==> config.mk <==
export PLATFORM = asap7
export DESIGN_NAME = periph_timer_bus
export DESIGN_NICKNAME = d
export VERILOG_FILES = /design/src/rtl/periph_timer_bus.sv
export SDC_FILE = /design/constraint.sdc
export NUM_CORES = 1
export LEC_CHECK = 0
export ABC_AREA = 1
export BUFFER_PORTS_ARGS = -buffer_cell BUFx2_ASAP7_75t_R
export CAP_MARGIN = 20
export CORE_AREA = 2 2 20.9 21.1
export CORNER = WC
export CTS_BUF_LIST = BUFx4_ASAP7_75t_R BUFx8_ASAP7_75t_R
export CTS_CLUSTER_DIAMETER = 8
export CTS_CLUSTER_SIZE = 16
export DETAILED_ROUTE_END_ITERATION = 10
export DIE_AREA = 0 0 22.9 23.1
export PLACE_DENSITY_LB_ADDON = 0.3
export REMOVE_ABC_BUFFERS = 1
export SETUP_SLACK_MARGIN = 50.0
export SLEW_MARGIN = 0
export SYNTH_ARGS = -nofsm -noshare
export SYNTH_HDL_FRONTEND = slang
export SYNTH_SLANG_ARGS = --single-unit
==> constraint.sdc <==
# times in ps, capacitances in fF
create_clock -name clk -period 600 [get_ports clk]
set_input_delay 60 -clock clk [delete_from_list [all_inputs] [get_ports clk]]
set_output_delay 60 -clock clk [all_outputs]
set_load 1 [all_outputs]
==> src/rtl/periph_timer_bus.sv <==
`default_nettype none
//============================================================================
// Module      : periph_timer_bus
// Description : Memory-mapped peripheral slave on the CPU load/store port.
//               Holds a reload timer (TH/TL/TCON), an LED register, a
//               switch input port and a 7-segment digit register. The
//               timer overflow raises a level interrupt on irqout.
//               Optional macro PERIPH_SWITCH_SYNC_EN: when defined, the
//               switch inputs pass through a 2-flop synchronizer before
//               reaching the read path; when undefined they are read
//               combinationally.
// Revision    : 1.0 - initial release
//============================================================================
module periph_timer_bus #(
    parameter logic [31:0] BASE_ADDR = 32'h4000_0000,
    parameter int unsigned LED_W     = 8,
    parameter int unsigned SW_W      = 8,
    parameter int unsigned DIGI_W    = 12
) (
    input  logic              clk,
    input  logic              reset,
    input  logic              rd,
    input  logic              wr,
    input  logic [31:0]       addr,
    input  logic [31:0]       wdata,
    output logic [31:0]       rdata,
    output logic [LED_W-1:0]  led,
    input  logic [SW_W-1:0]   switch,
    output logic [DIGI_W-1:0] digi,
    output logic              irqout
);

    // Word indices of the registers inside the window
    localparam logic [2:0] c_IDX_TH   = 3'd0;
    localparam logic [2:0] c_IDX_TL   = 3'd1;
    localparam logic [2:0] c_IDX_TCON = 3'd2;
    localparam logic [2:0] c_IDX_LED  = 3'd3;
    localparam logic [2:0] c_IDX_SW   = 3'd4;
    localparam logic [2:0] c_IDX_DIGI = 3'd5;

    // TCON bit positions
    localparam int unsigned c_TCON_EN  = 0;
    localparam int unsigned c_TCON_IE  = 1;
    localparam int unsigned c_TCON_IRQ = 2;

    localparam logic [31:0] c_TL_MAX = 32'hFFFF_FFFF;

    //------------------------------------------------------------------------
    // Address decode. Byte offset bits are ignored, so the offset is
    // computed on word addresses only.
    //------------------------------------------------------------------------
    logic [29:0] w_word_off;
    logic        w_in_window;
    logic [2:0]  w_idx;
    logic        w_unused_addr_bits;

    assign w_word_off         = addr[31:2] - BASE_ADDR[31:2];
    assign w_in_window        = (w_word_off[29:3] == 27'd0);
    assign w_idx              = w_word_off[2:0];
    assign w_unused_addr_bits = ^addr[1:0];

    logic w_wr_th;
    logic w_wr_tl;
    logic w_wr_tcon;
    logic w_wr_led;
    logic w_wr_digi;

    assign w_wr_th   = wr && w_in_window && (w_idx == c_IDX_TH);
    assign w_wr_tl   = wr && w_in_window && (w_idx == c_IDX_TL);
    assign w_wr_tcon = wr && w_in_window && (w_idx == c_IDX_TCON);
    assign w_wr_led  = wr && w_in_window && (w_idx == c_IDX_LED);
    assign w_wr_digi = wr && w_in_window && (w_idx == c_IDX_DIGI);

    //------------------------------------------------------------------------
    // Register state
    //------------------------------------------------------------------------
    logic [31:0]       th_q,   th_d;
    logic [31:0]       tl_q,   tl_d;
    logic [2:0]        tcon_q, tcon_d;
    logic [LED_W-1:0]  led_q,  led_d;
    logic [DIGI_W-1:0] digi_q, digi_d;

    //------------------------------------------------------------------------
    // Switch input path
    //------------------------------------------------------------------------
    logic [SW_W-1:0] w_switch;

`ifdef PERIPH_SWITCH_SYNC_EN
    logic [SW_W-1:0] sw_meta_q;
    logic [SW_W-1:0] sw_sync_q;

    // Two-stage synchronizer for the asynchronous board switches
    always_ff @(posedge clk or posedge reset) begin
        if (reset) begin
            sw_meta_q <= '0;
            sw_sync_q <= '0;
        end else begin
            sw_meta_q <= switch;
            sw_sync_q <= sw_meta_q;
        end
    end

    assign w_switch = sw_sync_q;
`else
    assign w_switch = switch;
`endif

    //------------------------------------------------------------------------
    // Next-state: timer advance first, CPU writes applied afterwards so a
    // write to TL or TCON in the overflow cycle overrides the timer's own
    // update. TH writes only affect th_d, so a reload in the same cycle
    // still uses the old TH.
    //------------------------------------------------------------------------
    always_comb begin
        th_d   = th_q;
        tl_d   = tl_q;
        tcon_d = tcon_q;
        led_d  = led_q;
        digi_d = digi_q;

        if (tcon_q[c_TCON_EN]) begin
            if (tl_q != c_TL_MAX) begin
                tl_d = tl_q + 32'd1;
            end else begin
                tl_d = th_q;
                if (tcon_q[c_TCON_IE]) begin
                    tcon_d[c_TCON_IRQ] = 1'b1;
                end
            end
        end

        if (w_wr_th) begin
            th_d = wdata;
        end
        if (w_wr_tl) begin
            tl_d = wdata;
        end
        if (w_wr_tcon) begin
            tcon_d = wdata[2:0];
        end
        if (w_wr_led) begin
            led_d = wdata[LED_W-1:0];
        end
        if (w_wr_digi) begin
            digi_d = wdata[DIGI_W-1:0];
        end
    end

    // Register update with asynchronous clear
    always_ff @(posedge clk or posedge reset) begin
        if (reset) begin
            th_q   <= '0;
            tl_q   <= '0;
            tcon_q <= '0;
            led_q  <= '0;
            digi_q <= '0;
        end else begin
            th_q   <= th_d;
            tl_q   <= tl_d;
            tcon_q <= tcon_d;
            led_q  <= led_d;
            digi_q <= digi_d;
        end
    end

    //------------------------------------------------------------------------
    // Read mux: combinational from addr, zero when idle or unmapped
    //------------------------------------------------------------------------
    always_comb begin
        rdata = '0;
        if (rd && w_in_window) begin
            case (w_idx)
                c_IDX_TH:   rdata = th_q;
                c_IDX_TL:   rdata = tl_q;
                c_IDX_TCON: rdata[2:0] = tcon_q;
                c_IDX_LED:  rdata[LED_W-1:0] = led_q;
                c_IDX_SW:   rdata[SW_W-1:0] = w_switch;
                c_IDX_DIGI: rdata[DIGI_W-1:0] = digi_q;
                default:    rdata = '0;
            endcase
        end
    end

    assign led    = led_q;
    assign digi   = digi_q;
    assign irqout = tcon_q[c_TCON_IE] & tcon_q[c_TCON_IRQ];

endmodule
`default_nettype wire

==> metrics.yaml, run 1 <==
clocking:
  ctsResizeCount: 0
  cts-root-buf: "BUFx4"
  clockBufferDepth: 2
  clk_latency_ps: 105
  tritoncts.num_buffers: 9
  h-tree-depth: 3
  cts.clk_slew.worst_paths_ps: 50
  cts_tree: "done"
  cts_sinks: 87
routing:
  num_vias: 8102
  initialDrtViolationCount: 136
  wl_um: 2840
  drt_first_pass_iters: 4
  final_antenna_net_count: 0
  wl_per_cell_um: 2.26
  route.detailed.drc: 0
  vias_per_cell: 6.45
global_route:
  grt_pass1_vias: 7654
  grt_remaining_overflow: 0
  grt_usage: 0.0645
  grt_pass1_wl_um: 4280
  grt_max_degree: 62
place:
  dp.final_hpwl_um: 2240
  dpl_cell_area_um2: 121
  pre_cts_ws_ps: 52.4
  place_congestion: 0.552
  portBuffers: 126
power_and_ir_drop:
  pwr-share-seq: 0.393
  power.switching_uw: 73.0
  peakVddDrop_mv: 0.995
  internal_power_uw: 121
  comb_power_share: 0.164
  clkPwrFrac: 0.443
  leakagePower_nw: 1400
  power_density_mw_per_mm2: 1570
  sw_frac_of_total: 0.375
synthesis:
  yosys.area_share.simple: 0.398
  synth_compound_area_frac: 0.174
  synth_ff_type: "DFFASRHQNx1"
  yosysWarnings: 1
  synth_xor_area_frac: 0.0289
  ys_async_sr_fraction: 1.00
  synth_cell_types: 34
  synth_area_um2: 105
  ys_seq_elements: 87
  syn_inst: 880
  avgSynthCellArea_um2: 0.120
  synth-adder-area-share: 0
  synth_comb_area_leader: "simple AND/OR/NAND/NOR gates"
  seq_area_frac_synth: 0.313
die:
  ios: 129
  die_w_um: 22.9
  start_util: 0.296
  die_height_um: 23.1
  core-area_um2: 356
  rows: 70
  dieArea_um2: 529
sta:
  setup_slack_ps: 82.3
  hold_viol_final: 0
  fmax_ghz: 1.93
  fin_skew_ps: 11.5
  min_period_ps: 518
  finalCritPeriodShare: 0.863
  worst_pin_slew_ps: 241
  rsz0062_at_grt: "no"
  final.setup.tns_ps: 0
  finalSetupViolations: 0
  maxSlewViolCount: 0
  relSlewSlack: 0.248
worst_setup_path:
  r2r_cells: 8
  cpLargestDelayFamily: "buffers and inverters"
  r2r_end: "tl_q[27]$_DFFE_PP0P_"
  crit_top_cell: "BUFx2"
  r2r_start: "tl_q[0]$_DFFE_PP0P_"
  cp.depth: 9
  endpoint: "rdata[4]"
  required_ps: 540
  path_class: "input port to primary output"
  worstSetupStartpointType: "input port"
  crit_chain: "BUFx2, INVx2, NAND2x2, NOR2x1, BUFx2, AOI22x1, OA211x2, NOR2x1, BUFx2"
  arrival_ps: 458
  cp_max_fo: 15
  cpPeakStageDelay_ps: 80
  cpMaxStageDelayCell: "BUFx2"
  r2r_slack_ps: 89
  crit_path_start: "addr[3]"
  critPathCaptureType: "primary output"
  crit_buf_inv: 4
status:
  status: "finished, final reports clean"
layout:
  fin_area_um2: 124
  layout-drive-gt1-share: 0.254
  syn2layout_area_growth_pct: 18.0
  fin_util: 0.349
  nNetsFinal: 1188
  seq_area_um2: 33.0
  multi_input_area_um2: 63.4
  fill_cells: 1944
  num_antenna_cells: 0
worst_hold_path:
  min_path_type: "input port to register"
flow_run:
  max-cap-violations: 0
cells in the final DEF, fill, tap and decap left out, types with 3 or more instances in the layout:
master,synthesis,final
XOR2x2,19,19
NOR2x1,169,169
DFFASRHQNx1,87,87
NAND2x2,8,8
OA211x2,6,6
NOR2x2,4,4
AND2x2,40,40
AO21x1,60,60
AOI22x1,12,12
BUFx3,9,5
INVx1,127,126
OA21x2,12,12
AOI21x1,16,16
BUFx4,0,9
AO32x1,24,24
NOR3x1,7,7
TIEHIx1,1,87
INVx2,2,3
AND3x1,29,29
OAI21x1,34,34
NAND3x1,22,22
BUFx2,17,163
NAND2x1,154,154
registers in the layout (all words and copies together) (netlist names):
signal  count
tl_q       32
tcon_q      3
led         8
digi       12
th_q       32
cell families (layout without fill, tap and decap cells):
logic type | after synthesis | count (layout)
and+or+nand+nor | 440 | 440
AOI/OAI and AO/OA | 169 | 169
buffers and inverters | 164 | 315
DFF | 87 | 87
xor gates and xnor gates | 19 | 19
other | 1 | 87
worst min-delay path by stage:
stage,from,endpoint,slack (ps),depth (start not counted)
after global routing,wdata[24],tl_q[24]$_DFFE_PP0P_,0.9,4
after global placement,wdata[24],tl_q[24]$_DFFE_PP0P_,100,3
after detailed placement,wdata[24],tl_q[24]$_DFFE_PP0P_,100,3
final,wdata[24],tl_q[24]$_DFFE_PP0P_,7,4
after CTS,wdata[22],th_q[22]$_DFFE_PP0P_,0.7,3
after floorplan,wdata[2],tcon_q[2]$_DFFE_PP0P_,66,2
Yosys cell counts (9+ instances only):
cell	number	area [um^2]
NAND2x1	154	13.5
DFFASRHQNx1	87	33.0
BUFx3	9	0.787
NOR2x1	169	14.8
NAND3x1	22	3.53
AOI22x1	12	1.75
XOR2x2	19	3.05
AO32x1	24	2.80
BUFx2	17	1.24
AO21x1	60	5.25
INVx1	127	5.55
AOI21x1	16	1.87
AND3x1	29	2.54
OAI21x1	34	3.97
AND2x2	40	3.50
OA21x2	12	1.22
layer usage:
| metal | vias up | global-route usage | routed length (um) |
|---|---|---|---|
| M1 | 3158 | - | - |
| M5 | 0 | 0.0171 | 98 |
| M2 | 4467 | 0.141 | 1140 |
| M6 | 0 | 0 | 0 |
| M4 | 85 | 0.0298 | 271 |
| M7 | - | 0 | 0 |
| M3 | 392 | 0.126 | 1330 |
cell type report:
cell class                 count  share of cell area
tie                           87              0.0306
inverter                     130              0.0465
multi-input combinational    628               0.509
tap                          140              0.0328
sequential                    87               0.265
clock buffer                  11              0.0102
clock inverter                 5             0.00551
timing repair buffer         169               0.100
power groups by stage:
stage / logic [mW] / clock network [mW] / registers, mW
floorplan: 0.0165 / 0 / 0.0794
global placement: 0.0299 / 0 / 0.0793
detailed placement: 0.0300 / 0 / 0.0793
CTS: 0.0317 / 0.0882 / 0.0766
global route: 0.0341 / 0.0923 / 0.0765
finish: 0.0320 / 0.0864 / 0.0766
timing repair:
| item | CTS | global route |
|---|---|---|
| setup endpoints to repair | 3 | 0 |
| hold endpoints to repair | 22 | 5 |
| hold buffers | 17 | 5 |
| setup buffers | 2 | 0 |
per-stage QoR:
| step | power (mW) | hold slack [ps] | cells |
|---|---|---|---|
| after floorplan | 0.0959 | 65.7 | 932 |
| after global placement | 0.109 | 100 | 1217 |
| after detailed placement | 0.109 | 100 | 1217 |
| after CTS | 0.196 | 0.650 | 1252 |
| after global routing | 0.203 | 0.851 | 1257 |
| final | 0.195 | 7.45 | 1257 |
worst register-to-register path: cells and delay by family, from the launching register on:
family / cells / stage delay (ps)
flip-flops: 1 / 119
AND/OR/NAND/NOR: 5 / 269
XOR/XNOR: 1 / 55
AO/OA/AOI/OAI: 2 / 34
Note: power is estimated with default switching activity, not from simulation.
==> inputs of run 2 (changes only) <==
Settings changed: SETUP_SLACK_MARGIN 50.0 to 20.0.
Clock period 600 ps to 520 ps, I/O delays scaled along.
==> run 2 against run 1 <==
  * Flip-flop and latch count stayed put
  * Via count is 1.3% higher
  * Total power is 14% higher
  * Global-route usage hardly changed
  * Critical path type is now register to register
  * Highest routed layer unchanged
==> metrics.yaml, run 2 (synthesized netlist as in run 1, its figures left out) <==
layout:
  nNetsFinal: 1213
  fin_util: 0.355
  num_antenna_cells: 0
  syn2layout_area_growth_pct: 19.8
  layout-drive-gt1-share: 0.271
  final_cell_mix: "BUFx2 (183), NOR2x1 (169), NAND2x1 (154)"
  fin_area_um2: 126
  layout_commonest_cell: "BUFx2"
sta:
  relSlewSlack: 0.304
  maxSlewViolCount: 0
  hold_viol_final: 0
  min_period_ps: 476
  fin_skew_ps: 7.94
  finalSetupViolations: 0
  fmax_ghz: 2.10
  rsz0062_at_grt: "no"
  worst_pin_slew_ps: 223
  finalCritPeriodShare: 0.915
  final.setup.tns_ps: 0
place:
  place_congestion: 0.558
  dpl_cell_area_um2: 123
  portBuffers: 126
  dp.final_hpwl_um: 2280
clocking:
  cts_tree: "done"
  cts-root-buf: "BUFx4"
  cts_sinks: 87
  tritoncts.num_buffers: 9
  clockBufferDepth: 2
  clk_latency_ps: 99
  cts.clk_slew.worst_paths_ps: 45
  h-tree-depth: 3
worst_hold_path:
  min_path_type: "input port to register"
die:
  ios: 129
  start_util: 0.296
  die_w_um: 22.9
  dieArea_um2: 529
  rows: 70
  core-area_um2: 356
  die_height_um: 23.1
routing:
  num_vias: 8204
  vias_per_cell: 6.40
  drt_first_pass_iters: 4
  route.detailed.drc: 0
  initialDrtViolationCount: 156
  wl_per_cell_um: 2.24
  final_antenna_net_count: 0
  wl_um: 2870
worst_setup_path:
  cpMaxStageDelayCell: "DFFASRHQNx1"
  cp_max_fo: 5
  required_ps: 588
  crit_buf_inv: 0
  crit_chain: "NOR2x2, NAND2x1, NOR2x1, NAND2x1, NOR2x1, XOR2x2, OAI21x1, OAI21x1"
  arrival_ps: 544
  path_class: "register to register"
  critPathCaptureType: "register"
  cpPeakStageDelay_ps: 120
  cpLargestDelayFamily: "simple AND/OR/NAND/NOR gates"
  worstSetupStartpointType: "register"
global_route:
  grt_pass1_vias: 7572
  grt_remaining_overflow: 0
  grt_usage: 0.0649
  grt_pass1_wl_um: 4320
  grt_max_degree: 46
status:
  status: "finished, final reports clean"
flow_run:
  max-cap-violations: 0
power_and_ir_drop:
  report.power.total_uw: 222
  leakagePower_nw: 1460
  peakVddDrop_mv: 0.866
  power_density_mw_per_mm2: 1760
==> run 2: changes by cell type in the layout (fill, tap and decap cells not counted), moves of 2 or more <==
cell    previous run  this run
BUFx6f             1         3
BUFx2            163       183
BUFx5              0         4
BUFx4              9        11
==> run 2: per-layer routing <==
| layer | vias to the layer above | track usage | wire length [um] |
|---|---|---|---|
| M4 | 81 | 0.0249 | 267 |
| M3 | 428 | 0.128 | 1340 |
| M5 | 0 | 0.0131 | 78 |
| M1 | 3207 | - | - |
| M2 | 4488 | 0.149 | 1190 |
| M7 | - | 0 | 0 |
| M6 | 0 | 0 | 0 |
==> run 2: what timing repair did <==
item                       4_1_cts  5_1_grt
setup endpoints to repair        0       18
setup buffers                    0        5
hold endpoints to repair        69        1
resized for setup                0        0
hold buffers                    23        1
==> run 2: per-stage QoR <==
step | setup slack (ps) | hold WS (ps) | cells
floorplan | -86.9 | 57.7 | 932
global placement | 38.8 | 92.6 | 1237
detailed placement | 34.2 | 92.3 | 1237
CTS | 32.2 | 0.714 | 1276
global route | 23.0 | 0.0396 | 1282
finish | 44.3 | 5.61 | 1282
==> run 2: power by group <==
| group | internal [mW] | leakage [nW] | total [mW] | switching, mW |
|---|---|---|---|---|
| Sequential | 0.0882 | 169 | 0.0883 | 0.00000000497 |
| Combinational | 0.0121 | 1260 | 0.0374 | 0.0240 |
| Clock | 0.0382 | 27.5 | 0.0968 | 0.0585 |
==> run 2: tightest hold or removal path, delay by kind of cell <==
family                 cells  cell delay, ps
and+or+nand+nor            1              17
AOI/OAI and AO/OA          2              24
buffers and inverters      2              42
==> run 2: area by class of cell <==
type,instances,area (um^2)
clock buffer,12,1.30
clock inverter,4,0.365
fill,1906,230
inverter,130,5.79
multi-input combinational,628,63.4
sequential,87,33.0
tap,140,4.08
tie,87,3.81
timing repair buffer,194,14.6
==> run 2: final timing paths <==
check / slack [ps] / startpoint / cells past startpoint / end
worst min register to register: 106 / th_q[19]$_DFFE_PP0P_ / 2 / th_q[19]$_DFFE_PP0P_
worst min-delay path: 6 / wdata[28] / 5 / tl_q[28]$_DFFE_PP0P_
worst max-delay path: 44 / tl_q[0]$_DFFE_PP0P_ / 8 / tl_q[27]$_DFFE_PP0P_
worst max register to register: 44 / tl_q[0]$_DFFE_PP0P_ / 8 / tl_q[27]$_DFFE_PP0P_
min in group asynchronous: 13 / reset / 3 / digi[10]$_DFFE_PP0P_
max in group asynchronous: 344 / reset / 4 / led[5]$_DFFE_PP0P_
==> inputs of run 3 (changes only) <==
Settings changed: ABC_AREA 1 to 0, CORE_AREA 2 2 20.9 21.1 to 2 2 18.9 19.1, DIE_AREA 0 0 22.9 23.1 to 0 0 20.9 21.1, TNS_END_PERCENT from default to 1.
==> run 3 against run 2 <==
  * The run now ends with negative setup slack unresolved
  * Largest power group is now registers
  * Global-route usage down 0.17 points
  * Register-to-register slack worse by 67 ps
  * Cell area down 15%
  * Total power up 11%
  * Routed wire length down 19%
  * Synthesized area down 20%
==> metrics.yaml, run 3 <==
worst_setup_path:
  path_class: "register to register"
  r2r_end: "tl_q[3]$_DFFE_PP0P_"
  required_ps: 588
  crit_buf_inv: 1
  r2r_cells: 7
  arrival_ps: 611
  r2r_slack_ps: -23
  crit_top_cell: "OR4x1"
  worstSetupStartpointType: "register"
  crit_path_start: "tl_q[9]$_DFFE_PP0P_"
  cp_max_fo: 12
  cp.depth: 7
  endpoint: "tl_q[3]$_DFFE_PP0P_"
  critPathCaptureType: "register"
  crit_chain: "OR5x1, OR4x1, OR4x1, BUFx6f, OA211x2, AOI211x1, AO21x1"
  cpLargestDelayFamily: "simple AND/OR/NAND/NOR gates"
  r2r_start: "tl_q[9]$_DFFE_PP0P_"
  cpPeakStageDelay_ps: 99
  cpMaxStageDelayCell: "DFFASRHQNx1"
synthesis:
  avgSynthCellArea_um2: 0.140
  synth_ff_type: "DFFASRHQNx1"
  seq_area_frac_synth: 0.390
  ys_async_sr_fraction: 1.00
  synth-adder-area-share: 0
  synth_cell_types: 32
  yosys-top-cells-area: "DFFASRHQNx1 (39%), OA21x2 (8.6%), NAND2x1 (7.0%)"
  yosys.area_share.simple: 0.212
  yosysWarnings: 1
  syn_inst: 605
  yosys.cell_count.top_type: "DFFASRHQNx1"
  synth_xor_area_frac: 0.0323
  synth_top_area_cell: "DFFASRHQNx1"
  synth_compound_area_frac: 0.295
  synth_area_um2: 84.5
  netlist.area_leader.share: 0.390
  synth_comb_area_leader: "compound AO/OA/AOI/OAI gates"
  synth_commonest_cells: "DFFASRHQNx1 (87), OA21x2 (71), NAND2x1 (68), BUFx2 (48)"
  ys_seq_elements: 87
routing:
  num_vias: 7031
  initialDrtViolationCount: 116
  vias_per_cell: 6.96
  wl_um: 2340
  wl_per_cell_um: 2.31
  final_antenna_net_count: 0
  route.detailed.drc: 0
  wl_m3_um: 1120
  wl_m4_um: 194
  m2Wirelength_um: 936
  drt_first_pass_iters: 4
layout:
  num_antenna_cells: 0
  final_cell_mix: "BUFx2 (217), DFFASRHQNx1 (87), TIEHIx1 (87)"
  layout_commonest_cell: "BUFx2"
  fill_cells: 1485
  syn2layout_area_growth_pct: 26.6
  fin_area_um2: 107
  nNetsFinal: 958
  layout-drive-gt1-share: 0.467
sta:
  setup_slack_ps: -23.1
  relSlewSlack: 0.389
  worst_pin_slew_ps: 196
  finalCritPeriodShare: 1.04
  fmax_ghz: 1.84
  hold_viol_final: 0
  finalSetupViolations: 23
  rsz0062_at_grt: "yes"
  min_period_ps: 543
  maxSlewViolCount: 0
  fin_skew_ps: 6.64
clocking:
  cts_tree: "done"
  cts-root-buf: "BUFx4"
  h-tree-depth: 3
  clk_latency_ps: 97
  cts_sinks: 87
  clockBufferDepth: 2
  cts.clk_slew.worst_paths_ps: 40
  tritoncts.num_buffers: 9
flow_run:
  max-cap-violations: 0
die:
  die_height_um: 21.1
  core-area_um2: 282
  rows: 62
  ios: 129
  die_w_um: 20.9
  start_util: 0.300
  dieArea_um2: 441
power_and_ir_drop:
  leakagePower_nw: 1340
  report.power.total_uw: 247
  peakVddDrop_mv: 0.841
  power_density_mw_per_mm2: 2310
place:
  dpl_cell_area_um2: 103
  portBuffers: 126
  place_congestion: 0.572
  dp.final_hpwl_um: 1780
global_route:
  grt_remaining_overflow: 0
  grt_pass1_wl_um: 3540
  grt_usage: 0.0631
  grt_pass1_vias: 6268
  grt_max_degree: 52
worst_hold_path:
  min_path_type: "input port to register"
status:
  status: "finished with violations"
  failed_checks: "negative setup slack"
==> run 3: report_power, final <==
part           switching [mW]  leakage (nW)  total [mW]  internal, mW
Sequential       0.0000000256           255       0.126         0.126
Combinational          0.0186          1060      0.0350        0.0154
Clock                  0.0548          23.2      0.0857        0.0308
==> run 3: through the flow <==
step | hold WS, ps | util | TNS, ps | setup slack [ps] | std cells
after floorplan | 62.6 | - | -6167 | -171 | 638
after global placement | 91.3 | 0.365 | -61.0 | -19.1 | 960
after detailed placement | 92.2 | 0.365 | -132 | -22.0 | 960
after CTS | 5.07 | 0.380 | -159 | -15.0 | 1010
after global routing | 1.77 | 0.380 | -541 | -32.5 | 1010
final | 9.32 | 0.380 | -267 | -23.1 | 1010
==> run 3: cell type report <==
cell class	count	area, um^2	share of cell area
tie cells	87	3.81	0.0355
clock buffers	10	1.02	0.00953
multi-input cells	420	45.6	0.426
repair buffers	233	17.7	0.165
inverters	44	1.97	0.0184
flip-flops and latches	87	33.0	0.308
well taps	124	3.62	0.0338
clock inverters	5	0.423	0.00395
==> run 3: cells by family after synthesis <==
group,after synthesis
AOI/OAI and AO/OA,206
and+or+nand+nor,197
buffers and inverters,97
DFF,87
xor gates and xnor gates,17
other,1
==> run 3: worst min path at each step <==
| stage | start | end | cells past startpoint |
|---|---|---|---|
| after global placement | wdata[13] | tl_q[13]$_DFFE_PP0P_ | 2 |
| after CTS | wdata[28] | tl_q[28]$_DFFE_PP0P_ | 3 |
| after detailed placement | wdata[28] | tl_q[28]$_DFFE_PP0P_ | 2 |
| after floorplan | wdata[1] | tl_q[1]$_DFFE_PP0P_ | 1 |
| after global routing | wdata[27] | tl_q[27]$_DFFE_PP0P_ | 3 |
| final | wdata[27] | tl_q[27]$_DFFE_PP0P_ | 3 |
==> run 3: what timing repair did <==
item                                   in CTS  in global routing
setup endpoints to repair                  53                 57
pin swaps                                  12                  8
hold buffers                               33                  0
endpoints found under the hold margin     132                  0
setup buffers                               2                  0
gates resized for setup                     1                  0
==> run 3: routing by layer <==
| metal | GRT usage | part of all wire |
|---|---|---|
| M2 | 0.144 | 0.40 |
| M3 | 0.125 | 0.48 |
| M4 | 0.0222 | 0.083 |
| M5 | 0.0156 | 0.036 |
| M6 | 0 | 0 |
| M7 | 0 | 0 |
==> run 3: tightest hold or removal path: stages <==
cell    delay [ps]
BUFx2           23
BUFx2           28
AO21x1          31
